**src/rtl/clock_pkg.sv**
```systemverilog
// Shared constants for the 12-hour clock chain: mode encodings and BCD digit limits.
package clock_pkg;

    localparam logic [1:0] MODE_RUN     = 2'd0;
    localparam logic [1:0] MODE_SET_MIN = 2'd1;
    localparam logic [1:0] MODE_SET_HR  = 2'd2;

    localparam logic [3:0] BCD_MAX_TENS = 4'd5;
    localparam logic [3:0] BCD_MAX_ONES = 4'd9;

endpackage

```
**src/rtl/bcd_counter_00_59.sv**
```systemverilog
// Two-digit BCD counter 00..59 with enable, synchronous clear and a combinational wrap carry.
module bcd_counter_00_59
    import clock_pkg::*;
(
    input  logic       clk,
    input  logic       rst,
    input  logic       en,
    input  logic       clr,
    output logic [3:0] tens,
    output logic [3:0] ones,
    output logic       carry
);

    logic at_max_ones;
    logic at_max_tens;

    assign at_max_ones = (ones == BCD_MAX_ONES);
    assign at_max_tens = (tens == BCD_MAX_TENS);
    assign carry       = en && at_max_tens && at_max_ones;

    always_ff @(posedge clk or posedge rst) begin
        if (rst) begin
            tens <= '0;
            ones <= '0;
        end else if (clr) begin
            tens <= '0;
            ones <= '0;
        end else if (en) begin
            if (at_max_ones) begin
                ones <= '0;
                tens <= at_max_tens ? 4'd0 : tens + 4'd1;
            end else begin
                ones <= ones + 4'd1;
            end
        end
    end

endmodule

```
**src/rtl/clock_min_sec_timebase.sv**
```systemverilog
// 1 Hz prescaler, BCD seconds/minutes and the RUN/SET_MIN/SET_HR time-set FSM.
// Optional field blink outputs are enabled by defining CLOCK_BLINK_EN.
module clock_min_sec_timebase
    import clock_pkg::*;
#(
    parameter int DIV = 50_000_000
)
(
    input  logic       clk,
    input  logic       rst,
    input  logic       en,
    input  logic       btn_mode,
    input  logic       btn_inc,
    output logic [3:0] sec_tens,
    output logic [3:0] sec_ones,
    output logic [3:0] min_tens,
    output logic [3:0] min_ones,
    output logic [1:0] mode,
    output logic       tick,
    output logic       hour_inc,
    output logic       min_blank,
    output logic       hr_blank
);

    localparam int PW = $clog2(DIV);

    logic [PW-1:0] presc;
    logic [1:0]    mode_q;
    logic [1:0]    mode_d;
    logic          presc_last;
    logic          exit_set;
    logic          set_min_inc;
    logic          set_hr_inc;
    logic          sec_carry;
    logic          min_carry;
    logic          min_en;

    assign presc_last  = (presc == PW'(DIV - 1));
    assign tick        = en && (mode_q == MODE_RUN) && presc_last;
    assign exit_set    = (mode_q == MODE_SET_HR) && btn_mode;
    assign set_min_inc = (mode_q == MODE_SET_MIN) && btn_inc && !btn_mode;
    assign set_hr_inc  = (mode_q == MODE_SET_HR) && btn_inc && !btn_mode;
    assign min_en      = sec_carry || set_min_inc;
    // A minute wrap from a SET_MIN increment must not roll the hours.
    assign hour_inc    = (min_carry && (mode_q == MODE_RUN)) || set_hr_inc;
    assign mode        = mode_q;

    always_comb begin
        mode_d = mode_q;
        case (mode_q)
            MODE_RUN:     if (btn_mode) mode_d = MODE_SET_MIN;
            MODE_SET_MIN: if (btn_mode) mode_d = MODE_SET_HR;
            MODE_SET_HR:  if (btn_mode) mode_d = MODE_RUN;
            default:      mode_d = MODE_RUN;
        endcase
    end

    always_ff @(posedge clk or posedge rst) begin
        if (rst) begin
            mode_q <= MODE_RUN;
        end else begin
            mode_q <= mode_d;
        end
    end

    // Leaving SET_HR restarts the second so the first tick is a full period away.
    always_ff @(posedge clk or posedge rst) begin
        if (rst) begin
            presc <= '0;
        end else if (exit_set) begin
            presc <= '0;
        end else if (en) begin
            presc <= presc_last ? '0 : presc + 1'b1;
        end
    end

    bcd_counter_00_59 u_sec (
        .clk   (clk),
        .rst   (rst),
        .en    (tick),
        .clr   (exit_set),
        .tens  (sec_tens),
        .ones  (sec_ones),
        .carry (sec_carry)
    );

    bcd_counter_00_59 u_min (
        .clk   (clk),
        .rst   (rst),
        .en    (min_en),
        .clr   (1'b0),
        .tens  (min_tens),
        .ones  (min_ones),
        .carry (min_carry)
    );

`ifdef CLOCK_BLINK_EN
    logic presc_hi;
    assign presc_hi  = (presc >= PW'(DIV / 2));
    assign min_blank = (mode_q == MODE_SET_MIN) && presc_hi;
    assign hr_blank  = (mode_q == MODE_SET_HR) && presc_hi;
`else
    assign min_blank = 1'b0;
    assign hr_blank  = 1'b0;
`endif

endmodule

```
**config.mk**
```make
export PLATFORM = ihp-sg13g2
export DESIGN_NAME = clock_min_sec_timebase
export DESIGN_NICKNAME = d
export VERILOG_FILES = /design/src/rtl/clock_pkg.sv /design/src/rtl/bcd_counter_00_59.sv /design/src/rtl/clock_min_sec_timebase.sv
export SDC_FILE = /design/constraint.sdc
export NUM_CORES = 1
export LEC_CHECK = 0
export BUFFER_PORTS_ARGS = -buffer_cell sg13g2_buf_2
export CAP_MARGIN = 20
export CORE_MARGIN = 35
export CORE_UTILIZATION = 53
export CTS_CLUSTER_SIZE = 7
export DETAILED_ROUTE_END_ITERATION = 12
export GPL_ROUTABILITY_DRIVEN = 0
export PLACE_DENSITY_LB_ADDON = 0.08
export SLEW_MARGIN = 25
export SYNTH_ARGS = -nofsm -noshare
export SYNTH_HDL_FRONTEND = slang
export SYNTH_SLANG_ARGS = --single-unit
```
**constraint.sdc**
```tcl
create_clock -name clk -period 1.4 [get_ports clk]
set_input_delay 0.21 -clock clk [delete_from_list [all_inputs] [get_ports clk]]
set_output_delay 0.21 -clock clk [all_outputs]
set_load 0.1 [all_outputs]
```
==> impl_metrics.ini, run 1 <==
[run_status]
outcome = complete, but fails checks
failed_checks = negative setup slack

[sta]
drv_slew = 0
max_freq_ghz = 0.654
worst_pin_slew_ps = 234
drv_fanout = 0
tns_ps = -369
layout_setup_ws_ps = -129
rsz0062_at_grt = true
setup-violations-final = 5
period_needed_ps = 1530
slew_headroom = 0.907
min_period_over_period = 1.09
final-hold-violation-count = 0
clock_skew_ps = 6.79

[cells_and_area]
multi_input_area_um2 = 2200
drive_gt1_frac = 0.251
diodes = 0
nNetsFinal = 371
fillerInstances = 425
stdcell_area_um2 = 5460
seq_area_um2 = 2190
area_growth_pct = 23.6

[yosys]
postSynthCellCount = 276
synthDominantCellAreaShare = 0.488
syn_area_per_cell_um2 = 16.0
synth_compound_area_frac = 0.0760
yosysTopAreaCell = dfrbpq_1
synth_xor_area_frac = 0.0723
synthTopCellsByCount = dfrbpq_1 (44), nor2_1 (31), o21ai_1 (22)
synth_comb_area_leader = simple AND/OR/NAND/NOR gates
synthSimpleGateAreaFrac = 0.305
ys.flop_type = dfrbpq_1
ys_ff_latch = 44
syn_area_um2 = 4410
synthTopCellsByArea = dfrbpq_1 (49%), nor2_1 (5.1%), o21ai_1 (4.5%)
post-synth-top-count-cell = dfrbpq_1
synth.mux.area_fraction = 0.0206
yosysSeqAreaShare = 0.488
yosysUniqueCellTypes = 30
yosysWarnings = 1

[floorplan]
core-area_um2 = 7930
die-width_um = 161
start_util = 0.557
io_pins = 27
num_tap_cells = 0
die_h_um = 161
rows = 23
die_area_um2 = 26000

[job]
cap_viol_max_count = 0

[clock_network]
cts.sinks = 44
cts_tree = done
clk_pin_slew_ps = 50
cts_max_level = 3
numCtsBuffers = 9
hold_buffers = 0
insertion_delay_ps = 230
ctsLongestPathBuffers = 2
cts-root-buf = buf_4

[grt]
grt_max_degree = 9
antenna_found_initial = 0
grt_use_total = 0.0438
grt-busiest-layer = Metal2
grt_use_metal4 = 0
grt_use_metal3 = 0.0710
grt_pass1_wl_um = 13300
grt_pass1_vias = 2162
grt_use_metal2 = 0.108
grt_overflow_total = 0

[placed_design]
placed_area_um2 = 5040
port_buffers = 24
pre_cts_ws_ps = 23.5
dp_hpwl_um = 6420

[drt]
metal4RoutedLength_um = 309
wl_metal2_um = 4470
metal3_length_um = 3800
first_pass_iters = 4
wl_per_cell_um = 23.1
drc = 0
routed_wl_um = 8590
via_count = 2219
drt_iter0_drc = 93
ant_nets = 0
viasPerCell = 5.98

[worst_setup_path]
r2r-start = presc[2]
cp_data_required_time_ps = 1190
rrSetupSlack_ps = -100
worstPathMaxFanout = 4
timing.rr.end = presc[24]
worst-r2r-cell-count = 9
path_class = reg2out
cp-start-kind = flip-flop
endpoint_kind = output port
worstPathArrival_ps = 1320

[min_path]
hold_start = btn_mode
hold_end = mode[0]
hold_path_depth = 3
hp-class = in2reg

[power]
cellPowerDensity_nw_per_um2 = 682
p_leak_nw = 176
ir_drop_uv = 6770
power breakdown:
group | switching (mW) | internal, mW
clock | 0.288 | 0.269
combinational | 0.773 | 0.292
sequential | 0.120 | 1.98
total | 1.18 | 2.54
final cells by class:
type,instances,share of cell area
multi-input combinational,207,0.404
tie,2,0.00266
clock inverter,4,0.00399
clock buffer,12,0.0279
timing repair buffer,88,0.147
inverter,14,0.0140
sequential,44,0.401
registers in the layout (all words and copies together), names as in the netlist:
signal and count:
u_min.ones 4, u_min.tens 4, presc 26, u_sec.tens 4
mode 2, u_sec.ones 4
placed cells by master (no fill, tap or decap), types with 3 or more instances in the layout:
cell	instances
a21oi_1	9
and2_1	9
and3_1	3
and4_2	3
buf_1	53
buf_2	34
buf_4	10
dfrbpq_1	25
dfrbpq_2	19
inv_1	18
mux2_1	5
nand2_1	13
nand2_2	7
nand2b_1	3
nand3_1	20
nand3b_1	5
nand4_1	12
nor2_1	28
nor2_2	3
nor2b_1	9
nor3_1	10
nor3_2	5
nor4_2	5
o21ai_1	22
or2_1	3
or4_1	3
xnor2_1	11
xor2_1	11
per-layer routing:
| layer | vias to the layer above | part of all wire |
|---|---|---|
| Metal1 | 1176 | - |
| Metal2 | 998 | 0.52 |
| Metal3 | 45 | 0.44 |
| Metal4 | 0 | 0.036 |
| Metal5 | - | 0 |
how the worst max path moves through the flow:
| stage | endpoint | startpoint | depth (start not counted) |
|---|---|---|---|
| floorplan | u_sec.ones[1] | presc[1] | 6 |
| finish | hour_inc | presc[23] | 7 |
| global route | hour_inc | presc[2] | 7 |
| global placement | u_min.tens[0] | presc[4] | 7 |
| CTS | hour_inc | presc[23] | 7 |
| detailed placement | presc[25] | presc[3] | 8 |
cells by family after synthesis:
kind of cell	count (synthesis)
and+or+nand+nor	144
DFF	44
AOI/OAI and AO/OA	36
buffers and inverters	24
xor gates and xnor gates	22
muxes	5
other	1
what timing repair did:
action                                  in CTS  in global routing
gates resized for setup                     15                 20
hold endpoints to repair                     0                  0
endpoints found under the setup margin       2                 30
pin swaps                                    5                 18
setup buffers                               13                 20
per-stage QoR:
step | power (mW) | util | std cells | hold WS, ps
6_report | 3.72 | 0.688 | 371 | 231
5_1_grt | 3.88 | 0.688 | 371 | 222
4_1_cts | 3.74 | 0.675 | 369 | 224
3_5_place_dp | 3.18 | 0.635 | 340 | 282
3_3_place_gp | 3.16 | 0.635 | 340 | 268
2_1_floorplan | 2.91 | - | 277 | 281
worst max-delay path: stages, from the launching register on:
cell,delay (ps)
dfrbpq_2,210
nand2_2,50
or4_1,200
nor4_2,160
a22oi_1,130
nor4_2,110
a21o_2,130
buf_16,100
(Power assumes the default switching activity.)
==> inputs of run 2 (changes only) <==
--- a/config.mk
+++ b/config.mk
@@ -16,4 +16,5 @@
 export SLEW_MARGIN = 25
 export SYNTH_ARGS = -nofsm -noshare
 export SYNTH_HDL_FRONTEND = slang
+export SYNTH_HIERARCHICAL = 1
 export SYNTH_SLANG_ARGS = --single-unit
==> run 2 against run 1 <==
Against the previous run: the flow still finishes with violations (negative setup slack); critical path type unchanged; via count fell by 0.81%; non-clock buffer count up 22; sequential cell count did not move; largest cell class is now flip-flops and latches; power fell by 16%; clock power about the same; sequential share of layout area decreased by 1.8 points; count of clock-buffer cells in the layout unchanged; clock skew grew 1.7 ps.
==> impl_metrics.ini, run 2 <==
[run_status]
outcome = complete, but fails checks
failed_checks = negative setup slack

[drt]
metal4RoutedLength_um = 238
viasPerCell = 5.48
routed_wl_um = 8530
wl_metal2_um = 4590
via_count = 2201
first_pass_iters = 4
drc = 0
wl_per_cell_um = 21.2
metal3_length_um = 3710
drt_iter0_drc = 149
ant_nets = 0

[yosys]
ys.flop_type = dfrbpq_1
synthDominantCellAreaShare = 0.495
ys_ff_latch = 44
yosysWarnings = 5
yosysTopAreaCell = dfrbpq_1
yosysUniqueCellTypes = 28
syn_area_um2 = 4360
postSynthCellCount = 274
synthTopCellsByCount = dfrbpq_1 (44), nor2_1 (42), nand2_1 (20)
yosysSeqAreaShare = 0.495
synthTopCellsByArea = dfrbpq_1 (49%), nor2_1 (7.0%), xor2_1 (5.3%)
post-synth-top-count-cell = dfrbpq_1
syn_area_per_cell_um2 = 15.9

[placed_design]
pre_cts_ws_ps = -1040
dp_hpwl_um = 6500
port_buffers = 24

[grt]
antenna_found_initial = 0
grt_use_total = 0.0465
grt_max_degree = 9
grt_pass1_wl_um = 13900
grt_overflow_total = 0
grt_pass1_vias = 2316

[worst_setup_path]
worstPathArrival_ps = 2330
cp_cell_sequence = and4_1 -> and2_1 -> nand4_1 -> buf_2 -> nor4_2 -> nand3b_1 -> or3_1 -> nor4_2 -> a21o_1 -> nand3b_1 -> or3_1 -> nor4_2 -> nor2b_2 -> a21oi_2 -> nor2_2 -> buf_16
max_stage_delay_ps = 190
cp_num_cells = 16
cp_data_required_time_ps = 1190
cp_top_family = simple AND/OR/NAND/NOR gates
endpoint_kind = output port
rrSetupSlack_ps = -700
endpoint = hour_inc
r2r-start = presc[23]
timing.rr.end = u_min/tens[1]
cp-startpoint = presc[23]
worst-r2r-cell-count = 15
critical_path_buf_inv_count = 2
crit_slowest_cell = dfrbpq_1
worstPathMaxFanout = 2
path_class = reg2out
cpMostUsedCell = nor4_2
cp-start-kind = flip-flop

[cells_and_area]
nNetsFinal = 402
final_common_cell = buf_1
regMostFlops = presc
diodes = 0
most-common-layout-cells = buf_1 (79), dfrbpq_1 (40), nor2_1 (39)
largest_reg_flops = 26
area_growth_pct = 29.5
drive_gt1_frac = 0.162

[sta]
rsz0062_at_grt = true
tns_ps = -6620
period_needed_ps = 2540
min_period_over_period = 1.81
max_freq_ghz = 0.394
worst_pin_slew_ps = 245
drv_slew = 0
slew_headroom = 0.902
final-hold-violation-count = 0
layout_setup_ws_ps = -1140
setup-violations-final = 17
drv_fanout = 0
clock_skew_ps = 8.46

[floorplan]
num_tap_cells = 0
rows = 23
die_area_um2 = 25800
die_h_um = 161
io_pins = 27
core-area_um2 = 7850
start_util = 0.556
die-width_um = 161

[power]
power.total_mw = 3.13
ir_drop_uv = 7190
cellPowerDensity_nw_per_um2 = 554
p_leak_nw = 164

[job]
cap_viol_max_count = 0

[clock_network]
cts_max_level = 3
cts-root-buf = buf_4
insertion_delay_ps = 230
clk_pin_slew_ps = 50
cts_tree = done
ctsLongestPathBuffers = 2
cts.sinks = 44
hold_buffers = 0
numCtsBuffers = 9

[min_path]
hp-class = in2async
==> run 2: cell count changes after synthesis, moves of 3 or more <==
cell	delta
inv_1	+3
nor2_1	+11
a22oi_1	+3
and4_1	+3
a21oi_1	+4
nor3_1	-7
or4_1	-3
o21ai_1	-11
xor2_1	+5
and4_2	-3
mux2_1	-3
or2_1	-3
nand2b_1	+3
==> run 2: area by class of cell <==
class	instances	area [um2]
clock buffers	12	152
clock inverters	4	21.8
fillers	387	2200
inverters	17	92.5
multi-input cells	205	2140
flip-flops and latches	44	2160
tie cells	10	72.6
repair buffers	110	1010
==> run 2: layer usage <==
layer   up-vias  GRT usage  share of wire
Metal5        -          0              0
Metal4        0          0          0.028
Metal3       40     0.0738           0.43
Metal2      952      0.117           0.54
Metal1     1209          -              -
==> run 2: stage by stage <==
step / hold slack, ps / utilization / instance area (um2) / instances
after global routing: 263 / 0.719 / 5640 / 402
after detailed placement: 338 / 0.672 / 5270 / 378
after global placement: 336 / 0.672 / 5270 / 378
final: 275 / 0.719 / 5640 / 402
after floorplan: 269 / - / 4480 / 283
after CTS: 264 / 0.725 / 5690 / 415
==> run 2: cell families (layout without fill, tap and decap cells) <==
logic type / after synthesis / after routing / synth area share
buf+inv: 24 / 143 / 0.0333
other cells: 1 / 10 / 0.00167
flops: 44 / 44 / 0.495
mux: 2 / 2 / 0.00833
simple gates: 144 / 144 / 0.302
xor+xnor: 28 / 28 / 0.0933
compound gates: 31 / 31 / 0.0670
==> run 2: worst min path at each step <==
| stage | from | to | slack [ps] | cells past startpoint |
|---|---|---|---|---|
| 2_1_floorplan | presc[23] | presc[23] | 270 | 2 |
| 3_3_place_gp | u_min/ones[1] | u_min/ones[1] | 340 | 2 |
| 3_5_place_dp | u_min/tens[0] | u_min/tens[0] | 340 | 2 |
| 4_1_cts | btn_mode | mode[1] | 260 | 4 |
| 5_1_grt | btn_mode | mode[1] | 260 | 4 |
| 6_report | rst | mode[1] | 270 | 2 |
==> run 2: power breakdown <==
part           total (mW)  internal (mW)  switching (mW)
clock network       0.560          0.269           0.291
registers            1.94           1.90          0.0464
logic               0.624          0.195           0.429
==> run 2: timing repair <==
item | CTS | global route
resized for setup | 14 | 10
setup buffers | 37 | 5
endpoints found under the setup margin | 17 | 18
pin swaps | 20 | 9
hold endpoints to repair | 0 | 0
==> run 2: worst reg2reg max path: stages (launching register included) <==
cell      delay (ps)
dfrbpq_1         190
and4_1           170
and2_1            90
nand4_1          100
buf_2            110
nor4_2           150
nand3b_1         140
or3_1            170
nor4_2            90
a21o_1           110
nand3b_1         100
buf_1            110
buf_8             80
nor3_2           110
mux2_1           190
nor2b_1           70
==> inputs of run 3 (changes only) <==
--- a/config.mk
+++ b/config.mk
@@ -12,9 +12,8 @@
 export CTS_CLUSTER_SIZE = 7
 export DETAILED_ROUTE_END_ITERATION = 12
 export GPL_ROUTABILITY_DRIVEN = 0
-export PLACE_DENSITY_LB_ADDON = 0.08
+export PLACE_DENSITY = 0.77
 export SLEW_MARGIN = 25
 export SYNTH_ARGS = -nofsm -noshare
 export SYNTH_HDL_FRONTEND = slang
-export SYNTH_HIERARCHICAL = 1
 export SYNTH_SLANG_ARGS = --single-unit
==> run 3 against run 2 <==
Against the previous run: the run still ends with negative setup slack unresolved; global-route usage is 0.15 points lower; clock skew is 3.5 ps higher; sequential power is 8% higher; count of clock-buffer cells in the layout stayed put; setup slack better by 950 ps; first-iteration DRC count is 0.67% higher; routed wire length is 0.87% higher; critical path depth is 9 lower; cell area is 4.1% lower; final cell count is 8.0% lower; register-to-register slack better by 710 ps.
==> impl_metrics.ini, run 3 (synthesis gave the netlist of run 1 again) <==
[worst_setup_path]
timing.rr.end = u_sec.tens[1]
critical_path_buf_inv_count = 1
cp_cell_sequence = and4_2 -> nand2_2 -> nor4_2 -> a22oi_1 -> nor4_2 -> a21o_2 -> buf_16
rrSetupSlack_ps = 10
crit_slowest_cell = and4_2
cp_data_required_time_ps = 1190
max_stage_delay_ps = 210
cp_top_family = simple AND/OR/NAND/NOR gates
cp-start-kind = flip-flop
endpoint_kind = output port
r2r-start = presc[19]
path_class = reg2out
cp_num_cells = 7
worst-r2r-cell-count = 8
worstPathArrival_ps = 1370
worstPathMaxFanout = 2
cpMostUsedCell = nor4_2

[cells_and_area]
most-common-layout-cells = buf_1 (53), buf_2 (33), nor2_1 (29)
drive_gt1_frac = 0.219
regMostFlops = presc
fin_cells = 370
stdcell_area_um2 = 5410
final_common_cell = buf_1
fillerInstances = 395
largest_reg_flops = 26
area_growth_pct = 22.6
diodes = 0
nNetsFinal = 370

[floorplan]
io_pins = 27
start_util = 0.557
die-width_um = 161
die_h_um = 161
num_tap_cells = 0
core-area_um2 = 7930
die_area_um2 = 26000
rows = 23

[power]
cellPowerDensity_nw_per_um2 = 691
p_switching_mw = 1.20
clkPwrFrac = 0.152
p_leak_nw = 186
ir_drop_uv = 12400
sw_frac_of_total = 0.320
internal-power_mw = 2.54
p_comb_frac = 0.286
pwr-share-seq = 0.562

[clock_network]
clk_pin_slew_ps = 50
numCtsBuffers = 9
cts_max_level = 3
ctsLongestPathBuffers = 2
insertion_delay_ps = 240
cts.sinks = 44
cts-root-buf = buf_4
cts_tree = done

[sta]
setup-violations-final = 2
period_needed_ps = 1580
max_freq_ghz = 0.631
rsz0062_at_grt = true
drv_fanout = 0
worst_pin_slew_ps = 225
clock_skew_ps = 11.9
hold_slack_ps = 196
drv_slew = 0
final-hold-violation-count = 0
tns_ps = -288
slew_headroom = 0.910
min_period_over_period = 1.13
layout_setup_ws_ps = -184

[run_status]
failed_checks = negative setup slack
outcome = complete, but fails checks

[placed_design]
placed_area_um2 = 5040
port_buffers = 24
place_inst = 340
dp_hpwl_um = 6580
pre_cts_ws_ps = 25.5

[drt]
via_count = 2234
wl_per_cell_um = 23.3
viasPerCell = 6.04
first_pass_iters = 4
drc = 0
ant_nets = 0
drt_iter0_drc = 150
routed_wl_um = 8610

[min_path]
hp-class = in2reg
hold_end = mode[0]
hold_start = btn_mode
hold_path_depth = 3

[job]
cap_viol_max_count = 0

[grt]
grt_pass1_vias = 2255
grt_use_total = 0.0450
antenna_found_initial = 0
grt_pass1_wl_um = 13700
grt_overflow_total = 0
grt_max_degree = 9
[run 3: cell type report]
cell class,instances,area [um2],area share
clock inverter,4,21.8,0.00402
multi-input combinational,207,2160,0.399
timing repair buffer,87,800,0.148
sequential,44,2180,0.404
tie,2,14.5,0.00268
inverter,14,76.2,0.0141
clock buffer,12,152,0.0282
[run 3: power groups by stage]
stage               registers [mW]  logic (mW)  clock network [mW]
detailed placement            2.12        1.07                   0
CTS                           2.10        1.08               0.578
floorplan                     2.55       0.359                   0
finish                        2.10        1.07               0.567
global placement              2.11        1.06                   0
global route                  2.12        1.15               0.633
[run 3: how the worst max path moves through the flow]
stage          slack, ps            end  startpoint
2_1_floorplan       -550  u_sec.ones[1]    presc[1]
3_3_place_gp          50  u_min.tens[0]   presc[19]
3_5_place_dp          30  u_min.tens[0]    presc[9]
4_1_cts             -190       hour_inc   presc[14]
5_1_grt             -280       hour_inc   presc[19]
6_report            -180       hour_inc   presc[19]
[run 3: tightest hold or removal path, delay by kind of cell]
| family | cells | cell delay, ps |
|---|---|---|
| simple gates | 1 | 30 |
| xor+xnor | 1 | 70 |
| buf+inv | 1 | 90 |
[run 3: what timing repair did]
| item | 4_1_cts | 5_1_grt |
|---|---|---|
| pin swaps | 8 | 10 |
| resized for setup | 10 | 16 |
| hold buffers | 0 | 0 |
| setup endpoints to repair | 2 | 27 |
| cloned | 0 | 0 |
| setup buffers | 8 | 11 |
[run 3: through the flow]
| stage | util | power, mW |
|---|---|---|
| after floorplan | - | 2.91 |
| after global placement | 0.636 | 3.17 |
| after detailed placement | 0.636 | 3.19 |
| after CTS | 0.669 | 3.76 |
| after global routing | 0.682 | 3.90 |
| final | 0.682 | 3.74 |
[run 3: metal layers]
| layer | wire [um] | GRT usage |
|---|---|---|
| Metal2 | 4520 | 0.108 |
| Metal3 | 3850 | 0.0750 |
| Metal4 | 240 | 0 |
| Metal5 | 0 | 0 |
